[src/rtl/baud_gen_frac.sv]
// Fractional baud-rate generator: divides fclk by act_int + act_frac/2^FRAC_W
// to make an oversample tick. It also derives the bit tick, the oversample
// phase and a bit-rate square wave. Divisor updates go through a shadow
// register so that a running period is never cut short.
module baud_gen_frac #(
  parameter int DIV_W    = 16,
  parameter int FRAC_W   = 4,
  parameter int OSR      = 16,
  parameter int DEF_INT  = 27,
  parameter int DEF_FRAC = 2
) (
  input  logic                    fclk,
  input  logic                    rst_n,
  input  logic                    en,
  input  logic [DIV_W-1:0]        div_int,
  input  logic [FRAC_W-1:0]       div_frac,
  input  logic                    div_load,
  output logic                    cfg_pending,
  output logic                    cfg_err,
  output logic                    tick_os,
  output logic                    tick_bit,
  output logic [$clog2(OSR)-1:0]  os_phase,
  output logic                    bclk
);

  localparam int PH_W = $clog2(OSR);

  typedef enum logic {IDLE, RUN} mode_t;

  mode_t               mode;
  logic [DIV_W-1:0]    act_int;
  logic [DIV_W-1:0]    sh_int;
  logic [FRAC_W-1:0]   act_frac;
  logic [FRAC_W-1:0]   sh_frac;
  logic [DIV_W:0]      cnt;
  logic [FRAC_W-1:0]   acc;
  logic                ext;
  logic                tick_gen;
  logic [FRAC_W:0]     acc_sum;
  logic [PH_W-1:0]     phase_nxt;

  // Terminal count of a period of length d + e (one wider so d + 1 cannot overflow).
  function automatic logic [DIV_W:0] last_count(input logic [DIV_W-1:0] d, input logic e);
    return {1'b0, d} + (DIV_W+1)'(e) - (DIV_W+1)'(1);
  endfunction

  // bclk is high for the second half of the oversample phases.
  function automatic logic upper_half(input logic [PH_W-1:0] p);
    return p >= PH_W'(OSR/2);
  endfunction

  assign cfg_err   = (act_int < DIV_W'(2));
  assign acc_sum   = {1'b0, acc} + {1'b0, act_frac};
  assign phase_nxt = os_phase + PH_W'(1);

  // Mode decode: the generator only runs while enabled with a legal divisor.
  always_comb begin
    mode     = IDLE;
    tick_gen = 1'b0;
    if (en && !cfg_err) begin
      mode     = RUN;
      tick_gen = (cnt == last_count(act_int, ext));
    end
  end

  // Period counter, fractional accumulator, oversample phase and registered outputs.
  always_ff @(posedge fclk or negedge rst_n) begin
    if (!rst_n) begin
      cnt      <= '0;
      acc      <= '0;
      ext      <= 1'b0;
      os_phase <= '0;
      tick_os  <= 1'b0;
      tick_bit <= 1'b0;
      bclk     <= 1'b0;
    end else if (mode == IDLE) begin
      // Idle discards any partial period so the next start is a clean full one.
      cnt      <= '0;
      acc      <= '0;
      ext      <= 1'b0;
      os_phase <= '0;
      tick_os  <= 1'b0;
      tick_bit <= 1'b0;
      bclk     <= 1'b0;
    end else begin
      tick_os  <= tick_gen;
      tick_bit <= tick_gen && (os_phase == PH_W'(OSR-1));
      if (tick_gen) begin
        cnt      <= '0;
        acc      <= acc_sum[FRAC_W-1:0];
        ext      <= acc_sum[FRAC_W];
        os_phase <= phase_nxt;
        bclk     <= upper_half(phase_nxt);
      end else begin
        cnt <= cnt + (DIV_W+1)'(1);
      end
    end
  end

  // Divisor shadow/active handling; a load on a tick edge bypasses the shadow.
  always_ff @(posedge fclk or negedge rst_n) begin
    if (!rst_n) begin
      act_int     <= DIV_W'(DEF_INT);
      act_frac    <= FRAC_W'(DEF_FRAC);
      sh_int      <= DIV_W'(DEF_INT);
      sh_frac     <= FRAC_W'(DEF_FRAC);
      cfg_pending <= 1'b0;
    end else if (div_load && tick_gen) begin
      act_int     <= div_int;
      act_frac    <= div_frac;
      sh_int      <= div_int;
      sh_frac     <= div_frac;
      cfg_pending <= 1'b0;
    end else if (div_load) begin
      sh_int      <= div_int;
      sh_frac     <= div_frac;
      cfg_pending <= 1'b1;
    end else if (cfg_pending && (tick_gen || mode == IDLE)) begin
      act_int     <= sh_int;
      act_frac    <= sh_frac;
      cfg_pending <= 1'b0;
    end
  end

endmodule

[config.mk]
export PLATFORM = asap7
export DESIGN_NAME = baud_gen_frac
export DESIGN_NICKNAME = d
export VERILOG_FILES = /design/src/rtl/baud_gen_frac.sv
export SDC_FILE = /design/constraint.sdc
export NUM_CORES = 1
export LEC_CHECK = 0
export BUFFER_PORTS_ARGS = -buffer_cell BUFx2_ASAP7_75t_R
export CAP_MARGIN = 20
export CORE_UTILIZATION = 40
export CORNER = TC
export CTS_CLUSTER_DIAMETER = 25
export DETAILED_ROUTE_END_ITERATION = 6
export MAX_ROUTING_LAYER = M5
export PLACE_DENSITY = 0.67
export SLEW_MARGIN = 20
export SYNTH_ARGS = -nofsm -noshare
export SYNTH_HDL_FRONTEND = slang
export SYNTH_SLANG_ARGS = --single-unit
[constraint.sdc]
# times in ps, capacitances in fF
create_clock -name fclk -period 424 [get_ports fclk]
set_input_delay 0 -clock fclk [delete_from_list [all_inputs] [get_ports fclk]]
set_output_delay 0 -clock fclk [all_outputs]
set_load 2 [all_outputs]
==> flow_summary_export.csv, run 1 <==
group,metric,value,unit
run_status,outcome,"complete, no violations",
finish,antenna_cells,0,
clocking,htreeDepth,3,
worst_setup_path,cp-end-kind,"register",
global_routing,grt_max_degree,45,
floorplan,rows,46,
power,p_leak,57.3,nW
floorplan,start_util,40.6,%
worst_setup_path,worstPathArrival,466,ps
synth,synth_cells,442,
global_routing,grt_pass1_vias,4308,
worst_setup_path,cpLargestDelayFamily,"simple AND/OR/NAND/NOR gates",
place,dp_cells,635,
detailed_routing,vias,4700,
detailed_routing,vias_per_cell,6.54,
power,ir_worst_vdd,2.02,mV
place,port-buffer-count,32,
clocking,clockBufferDepth,2,
detailed_routing,wl_m2,495,um
synth,synth_top_cell_area_share,41.6,%
detailed_routing,wl_per_cell,1.80,um
detailed_routing,drcViolationCount,0,
floorplan,die_h,14.5,um
worst_setup_path,worstPathCellList,"BUFx3, BUFx6f, AND3x1, XNOR2x2, OR3x1, OR5x1, OR4x1, OR5x1, XNOR2x2, AND2x2",
global_routing,overflow,0,
sta,fin_skew,3.50,ps
synth,synth_compound_area_share,16.4,%
place,gp_congestion,0.597,
clocking,path_clk_slew,22,ps
finish,final_cells,719,
finish,drive_gt1_share,46.3,%
finish,multi_input_area,33.3,um2
finish,postLayoutCoreUtil,51.1,%
place,dpl_cell_area,71.2,um2
detailed_routing,wl_m4,97,um
synth,yosys.cell_types.count,37,
floorplan,die_w,14.5,um
worst_setup_path,cp-start-kind,"register",
finish,fillers,783,
worst_setup_path,critPathRequiredTime,470,ps
clocking,root_buffer,"BUFx4",
worst_setup_path,max_stage_delay,68,ps
worst_setup_path,cp_num_buf_inv,2,
clocking,worstSkewPairLatency,63,ps
synth,syn_area_per_cell,0.142,um2
worst_setup_path,crit_fanout,5,
floorplan,die_area,211,um2
worst_setup_path,slowest_stage,"DFFASRHQNx1",
clocking,numCtsBuffers,9,
synth,ys_seq_area_share,41.6,%
finish,layout_commonest_cell,"BUFx2",
detailed_routing,final_antenna_net_count,0,
synth,yosys_warnings,1,
synth,ys_ff_latch,69,
sta,period_minus_slack,420,ps
worst_setup_path,r2r-start,"act_int[1]",
worst_setup_path,crit_type,"reg -> reg",
finish,nets,650,
synth,synth_comb_area_leader,"simple AND/OR/NAND/NOR gates",
clocking,cts.sinks,69,
finish,area_growth,25.9,%
sta,timing.fmax,2380,MHz
detailed_routing,wl,1.29,mm
sta,rsz0062_at_grt,"yes",
finish,final_area,79.2,um2
finish,area.sequential,26.2,um2
worst_hold_path,worstHoldPathType,"in -> async",
finish,layout_common_cells,"BUFx2 (82), DFFASRHQNx1 (69), TIEHIx1 (69), OA21x2 (45), INVx1 (44)",
sta,layout_setup_ws,3.89,ps
global_routing,grt_usage,9.49,%
sta,slew-limit-headroom,56.5,%
floorplan,fp.coreArea,155,um2
synth,synth_xor_area_share,8.16,%
synth,synthArstFlopShare,100,%
sta,hold_violations,0,
synth,synth_top_area_cell,"DFFASRHQNx1",
detailed_routing,drtIter0Drc,92,
sta,fin_hold_ws,2.52,ps
worst_setup_path,startpoint,"act_int[1]",
place,dp_hpwl,895,um
sta,tightest_slew,139,ps
floorplan,io-pin-count,33,
power,p_per_area,6300,nW/um2
detailed_routing,first_pass_iters,3,
synth,synth_area_leaders,"DFFASRHQNx1 (42%), OA21x2 (7.3%), XNOR2x2 (5.1%)",
synth,synthAdderAreaFrac,0.974,%
synth,yosys.area_share.simple,26.3,%
run,drv_cap,0,
sta,setup_viol,0,
global_routing,grt_pass1_wl,1.99,mm
sta,period_share,99.1,%
clocking,cts_tree,"built",
synth,synth_area,62.9,um2
place,post-place-ws,9.46,ps
synth,synth_ff_type,"DFFASRHQNx1",
detailed_routing,wl_m3,670,um
sta,maxSlewViolCount,0,
## cell type report
cell class	instances	share of cell area, %
repair buffers	126	12.9
flip-flops and latches	69	33.0
multi-input cells	304	42.1
tie cells	69	3.81
inverters	44	2.43
well taps	92	3.39
clock inverters	2	0.221
clock buffers	13	2.08
## registers in the layout (all words and copies together) (netlist names), 4 cells and up
name,cells
acc,4
act_frac,4
act_int,16
cnt,17
os_phase,4
sh_frac,4
sh_int,16
## per-layer routing
metal  track usage, %  vias up  part of all wire [%]
M7                  -        -                     0
M6                  -        0                     0
M5               2.23        0                   2.3
M4               1.50       36                   7.5
M3               14.9      254                    52
M2               16.8     2632                    38
M1                  -     1778                     -
## logic make-up (layout without fill, tap and decap cells)
logic type,Yosys count,count (layout)
adders and majority gates,3,3
buffers and inverters,69,185
other,1,69
and+or+nand+nor,172,173
xor gates and xnor gates,32,32
AOI/OAI and AO/OA,96,96
DFF,69,69
## path summary, 6_finish.rpt
check	to	slack, ps	depth (start not counted)
worst max-delay path	os_phase[3]	4	10
worst min-delay path	cnt[16]	3	5
worst max register to register	os_phase[3]	4	10
worst min register to register	tick_bit	56	1
max in group asynchronous	act_int[3]	329	5
min in group fclk	cfg_pending	3	3
## through the flow
step / TNS (ps) / power [mW]
after floorplan: 0 / 0.310
after global placement: 0 / 0.335
after detailed placement: 0 / 0.337
after CTS: 0 / 0.484
after global routing: -6.94 / 0.515
final: 0 / 0.498
## power breakdown
part	internal, mW	switching, mW	total [mW]
clock	0.0736	0.0674	0.141
combinational	0.0968	0.0783	0.175
sequential	0.163	0.0190	0.182
total	0.334	0.165	0.498
## synth_stat cells (8+ instances only)
cell / count
INVx1: 44
DFFASRHQNx1: 69
AND4x1: 14
AO21x1: 25
NAND2x1: 34
AND3x1: 22
OA21x2: 45
OAI21x1: 9
OR3x1: 8
XNOR2x2: 20
AND2x2: 36
BUFx2: 16
OR2x2: 24
XOR2x2: 12
AND5x1: 10
## worst min-delay path: stages
cell    delay, ps
BUFx2          13
BUFx2          16
BUFx2          16
BUFx2          19
BUFx6f         35
## repair_timing
action	in CTS	in global routing
hold endpoints to repair	66	0
endpoints found under the setup margin	0	19
setup buffers	0	15
hold buffers	50	0
resized for setup	0	12
Power figures use the tool's default switching activity.
==> inputs of run 2 (changes only) <==
--- a/config.mk
+++ b/config.mk
@@ -12,7 +12,6 @@
 export CTS_CLUSTER_DIAMETER = 25
 export DETAILED_ROUTE_END_ITERATION = 6
 export MAX_ROUTING_LAYER = M5
-export PLACE_DENSITY = 0.67
 export SLEW_MARGIN = 20
 export SYNTH_ARGS = -nofsm -noshare
 export SYNTH_HDL_FRONTEND = slang
==> run 2 against run 1 <==
Register-to-register slack gained 5 ps. Clock skew grew 0.23 ps. Critical path depth shrank 1.
==> flow_summary_export.csv, run 2 (synthesized netlist as in run 1, its figures left out) <==
group,metric,value,unit
sta,hold_violations,0,
sta,final.setup.tns,0,ps
place,port-buffer-count,32,
floorplan,fp.coreArea,155,um2
global_routing,overflow,0,
floorplan,start_util,40.6,%
floorplan,die_area,211,um2
worst_setup_path,critPathMostFrequentCell,"AND4x1",
detailed_routing,final_antenna_net_count,0,
floorplan,die_h,14.5,um
sta,layout_setup_ws,8.89,ps
power,ir_worst_vdd,1.98,mV
clocking,numCtsBuffers,9,
detailed_routing,drtIter0Drc,161,
clocking,path_clk_slew,22,ps
detailed_routing,vias_per_cell,6.19,
sta,slew-limit-headroom,44.6,%
detailed_routing,vias,4428,
sta,fin_skew,3.74,ps
finish,final_cells,715,
global_routing,grt_pass1_wl,1.96,mm
finish,area_growth,24.5,%
place,post-place-ws,10.1,ps
finish,drive_gt1_share,45.7,%
clocking,root_buffer,"BUFx4",
detailed_routing,first_pass_iters,6,
worst_hold_path,worstHoldPathType,"in -> async",
finish,largest_reg_flops,17,
finish,layout_common_cells,"BUFx2 (87), DFFASRHQNx1 (69), TIEHIx1 (69), OA21x2 (45), INVx1 (44)",
clocking,worstSkewPairLatency,63,ps
worst_setup_path,slowest_stage,"DFFASRHQNx1",
finish,top_register,"cnt",
worst_setup_path,cpLargestDelayFamily,"simple AND/OR/NAND/NOR gates",
clocking,htreeDepth,3,
place,gp_congestion,0.570,
worst_setup_path,worstPathArrival,464,ps
clocking,cts.sinks,69,
global_routing,grt_usage,9.37,%
worst_setup_path,cp-end-kind,"register",
detailed_routing,wl_m3,597,um
detailed_routing,wl_m4,57,um
worst_setup_path,crit_fanout,6,
worst_setup_path,max_stage_delay,78,ps
sta,period_share,97.9,%
detailed_routing,wl,1.21,mm
floorplan,rows,46,
detailed_routing,wl_m2,517,um
clocking,clockBufferDepth,2,
worst_setup_path,cp-start-kind,"register",
power,p_leak,55.8,nW
worst_setup_path,crit_type,"reg -> reg",
finish,layout_commonest_cell,"BUFx2",
finish,reg.largest.list,"cnt: 17 flops, act_int: 16 flops, sh_int: 16 flops",
detailed_routing,drcViolationCount,0,
run_status,outcome,"complete, no violations",
global_routing,grt_max_degree,36,
floorplan,die_w,14.5,um
place,dp_cells,632,
floorplan,io-pin-count,33,
sta,setup_viol,0,
run,drv_cap,0,
sta,period_minus_slack,415,ps
global_routing,grt_pass1_vias,4123,
worst_setup_path,critPathRequiredTime,473,ps
place,dp_hpwl,876,um
sta,timing.fmax,2410,MHz
finish,nets,645,
sta,maxSlewViolCount,0,
detailed_routing,wl_per_cell,1.69,um
worst_setup_path,cp_num_buf_inv,1,
worst_setup_path,worstPathCellList,"AND4x1, AND3x1, AO21x1, AND4x1, AND5x2, AOI211x1, BUFx3, NAND2x1, OA21x2",
finish,antenna_cells,0,
sta,rsz0062_at_grt,"yes",
sta,tightest_slew,177,ps
power,p_per_area,6230,nW/um2
clocking,cts_tree,"built",
[run 2: cell count changes in the layout (fill, tap and decap cells not counted)]
cell	change
BUFx6f	-1
AND5x2	-1
AND3x2	-1
BUFx10	-1
NAND3x1	-1
BUFx2	+5
NAND2x2	-1
BUFx3	-3
AND3x1	+1
BUFx8	-1
NAND3x2	+1
BUFx4f	-2
NAND2x1	+1
[run 2: final cells by class]
type / count / area [um2]
Clock buffer: 14 / 1.62
Clock inverter: 2 / 0.175
Fill cell: 837 / 76.6
Inverter: 44 / 1.92
Multi-Input combinational cell: 303 / 33.1
Sequential cell: 69 / 26.2
Tap cell: 92 / 2.68
Tie cell: 69 / 3.02
Timing Repair Buffer: 122 / 9.61
[run 2: per-layer routing]
layer  GRT usage [%]  up-vias  part of all wire, %
M6                 -        0                    0
M2              17.0     2495                   43
M5              2.49        0                  2.7
M1                 -     1763                    -
M3              14.1      140                   50
M4              1.63       30                  4.7
M7                 -        -                    0
[run 2: power by group]
part	internal [mW]	switching (mW)	leakage [nW]	total (mW)
sequential	0.163	0.0173	11.4	0.181
clock	0.0703	0.0682	2.20	0.139
combinational	0.0931	0.0754	42.2	0.169
total	0.327	0.161	55.8	0.488
[run 2: worst paths after layout]
kind / from / endpoint / slack (ps) / cells after the start
worst max-delay path: act_int[9] / act_int[9] / 9 / 9
worst min-delay path: rst_n / sh_int[2] / 3 / 5
worst max register to register: act_int[9] / act_int[9] / 9 / 9
worst min register to register: acc[3] / acc[3] / 58 / 1
max in group asynchronous: rst_n / act_int[5] / 355 / 5
min in group fclk: div_frac[3] / sh_frac[3] / 5 / 5
[run 2: worst reg2reg max path, stage by stage (launching register included)]
cell and delay (ps):
DFFASRHQNx1 78, AND4x1 54, AND3x1 42, AO21x1 27, AND4x1 43, AND5x2 48, AOI211x1 27, BUFx3 44
NAND2x1 16, OA21x2 22
[run 2: what timing repair did]
action | CTS | global route
endpoints found under the hold margin | 77 | 0
hold buffers | 52 | 0
setup buffers | 0 | 12
endpoints found under the setup margin | 0 | 26
resized for setup | 0 | 8
[run 2: metrics by stage]
step                utilization (%)  cell area [um2]  total power [mW]  hold WS, ps
global placement               45.7             70.8             0.335         25.0
floorplan                         -             65.9             0.310        -26.7
CTS                            49.3             76.4             0.482         1.97
global route                   50.5             78.3             0.506       0.0612
detailed placement             45.7             70.8             0.336         25.3
finish                         50.5             78.3             0.488         3.11
==> inputs of run 3 (changes only) <==
--- a/config.mk
+++ b/config.mk
@@ -11,7 +11,6 @@
 export CORNER = TC
 export CTS_CLUSTER_DIAMETER = 25
 export DETAILED_ROUTE_END_ITERATION = 6
-export MAX_ROUTING_LAYER = M5
 export SLEW_MARGIN = 20
 export SYNTH_ARGS = -nofsm -noshare
 export SYNTH_HDL_FRONTEND = slang
==> run 3 against run 2 <==
Non-clock buffer count rose by 7. Cell area rose by 0.75%. Clock-buffer cell count fell by 1. Register-to-register slack improved by 2 ps. Core utilization rose by 0.38 points. Combinational power rose by 4%. Critical path depth did not move. Power rose by 4.1%. Wire length rose by 3.0%. Critical path type unchanged. Largest power group unchanged.
==> flow_summary_export.csv, run 3 (synthesized netlist as in run 1, its figures left out) <==
group,metric,value,unit
power,p_comb_share,34.4,%
worst_setup_path,crit_type,"reg -> reg",
sta,maxSlewViolCount,0,
finish,nets,652,
detailed_routing,wl_per_cell,1.72,um
sta,timing.fmax,2420,MHz
detailed_routing,final_antenna_net_count,0,
worst_setup_path,critPathRequiredTime,470,ps
clocking,clockBufferDepth,2,
sta,rsz0062_at_grt,"no",
clocking,numCtsBuffers,9,
global_routing,overflow,0,
detailed_routing,wl,1.24,mm
run_status,outcome,"complete, no violations",
clocking,htreeDepth,3,
worst_setup_path,cp-start-kind,"register",
finish,layout_common_cells,"BUFx2 (89), DFFASRHQNx1 (69), TIEHIx1 (69), OA21x2 (45), INVx1 (44)",
global_routing,grt_pass1_vias,4094,
finish,drive_gt1_share,46.2,%
finish,top_register,"cnt",
place,gp_congestion,0.547,
finish,reg.largest.list,"cnt: 17 flops, act_int: 16 flops, sh_int: 16 flops",
sta,setup_viol,0,
global_routing,grt_usage,7.32,%
floorplan,die_h,14.5,um
power,p_leak,56.6,nW
floorplan,fp.coreArea,155,um2
run,drv_cap,0,
detailed_routing,vias,4582,
finish,layout_commonest_cell,"BUFx2",
worst_setup_path,worstPathArrival,459,ps
detailed_routing,drcViolationCount,0,
power,p_int,341,uW
clocking,cts_tree,"built",
place,dp_hpwl,889,um
place,port-buffer-count,32,
floorplan,start_util,40.6,%
place,dpl_cell_area,70.8,um2
worst_hold_path,worstHoldPathType,"in -> async",
floorplan,rows,46,
finish,area.sequential,26.2,um2
sta,tightest_slew,175,ps
finish,postLayoutCoreUtil,50.9,%
finish,final_area,78.9,um2
power,power_frac_seq,35.4,%
sta,fin_skew,4.39,ps
power,p_per_area,6440,nW/um2
worst_setup_path,cp-end-kind,"register",
finish,fillers,804,
sta,period_share,97.5,%
worst_setup_path,crit_fanout,6,
detailed_routing,drtIter0Drc,146,
floorplan,die_area,211,um2
sta,hold_violations,0,
finish,area_growth,25.4,%
floorplan,io-pin-count,33,
power,pwr-share-clk,30.1,%
sta,period_minus_slack,413,ps
power,switching_share,32.8,%
global_routing,grt_max_degree,36,
finish,largest_reg_flops,17,
finish,multi_input_area,32.9,um2
power,switchingPower,167,uW
global_routing,grt_pass1_wl,1.98,mm
detailed_routing,vias_per_cell,6.35,
clocking,path_clk_slew,24,ps
clocking,cts.sinks,69,
power,ir_worst_vdd,1.83,mV
detailed_routing,first_pass_iters,2,
clocking,root_buffer,"BUFx4",
finish,antenna_cells,0,
floorplan,die_w,14.5,um
sta,final.setup.tns,0,ps
sta,slew-limit-headroom,45.3,%
clocking,worstSkewPairLatency,64,ps
## run 3: worst max-delay path, stage by stage, from the launching register on
cell and delay [ps]:
DFFASRHQNx1 78, AND4x1 54, NAND3x1 21, XNOR2x2 38
AND5x1 52, AND4x1 44, AOI211x1 28, BUFx3 40
NAND2x1 13, OA21x2 23
## run 3: layer usage
| metal | share of wire [%] | wire [um] | track usage (%) | vias up |
|---|---|---|---|---|
| M7 | 0 | 0 | 0 | - |
| M4 | 5.9 | 73 | 1.84 | 31 |
| M3 | 51 | 632 | 14.7 | 165 |
| M5 | 2.3 | 29 | 2.39 | 0 |
| M1 | - | - | - | 1777 |
| M2 | 41 | 506 | 16.7 | 2609 |
| M6 | 0 | 0 | 0 | 0 |
## run 3: area by class of cell
class                   count  share of cell area [%]
clock buffers              13                    2.20
clock inverters             3                   0.333
inverters                  44                    2.44
multi-input cells         303                    41.7
flip-flops and latches     69                    33.2
well taps                  92                    3.40
tie cells                  69                    3.83
repair buffers            129                    12.9
## run 3: worst paths after layout
kind / endpoint / depth (start not counted) / slack, ps / startpoint
setup / recovery: act_int[15] / 9 / 11 / act_int[9]
hold / removal: sh_int[2] / 5 / 2 / rst_n
setup reg to reg: act_int[15] / 9 / 11 / act_int[9]
hold reg to reg: tick_bit / 1 / 54 / os_phase[3]
max in group asynchronous: sh_int[10] / 5 / 355 / rst_n
min in group fclk: sh_frac[2] / 5 / 4 / div_frac[2]
## run 3: what timing repair did
action	CTS	global route
endpoints found under the hold margin	77	4
resized for setup	0	6
setup buffers	0	16
hold buffers	52	4
endpoints found under the setup margin	0	27
## run 3: stage by stage
| stage | hold slack, ps | total power, mW | setup WS, ps | std cells |
|---|---|---|---|---|
| after floorplan | -26.7 | 0.310 | 7.72 | 510 |
| after global placement | 25.0 | 0.335 | 13.5 | 632 |
| after detailed placement | 25.3 | 0.336 | 10.6 | 632 |
| after CTS | 0.803 | 0.497 | 3.45 | 700 |
| after global routing | 0.0420 | 0.526 | 1.11 | 722 |
| final | 1.71 | 0.508 | 10.8 | 722 |
## run 3: power groups by stage
stage          sequential, mW  combinational, mW  clock [mW]
2_1_floorplan           0.182              0.129           0
3_3_place_gp            0.186              0.149           0
3_5_place_dp            0.186              0.150           0
4_1_cts                 0.182              0.160       0.156
5_1_grt                 0.181              0.182       0.162
6_report                0.180              0.175       0.153
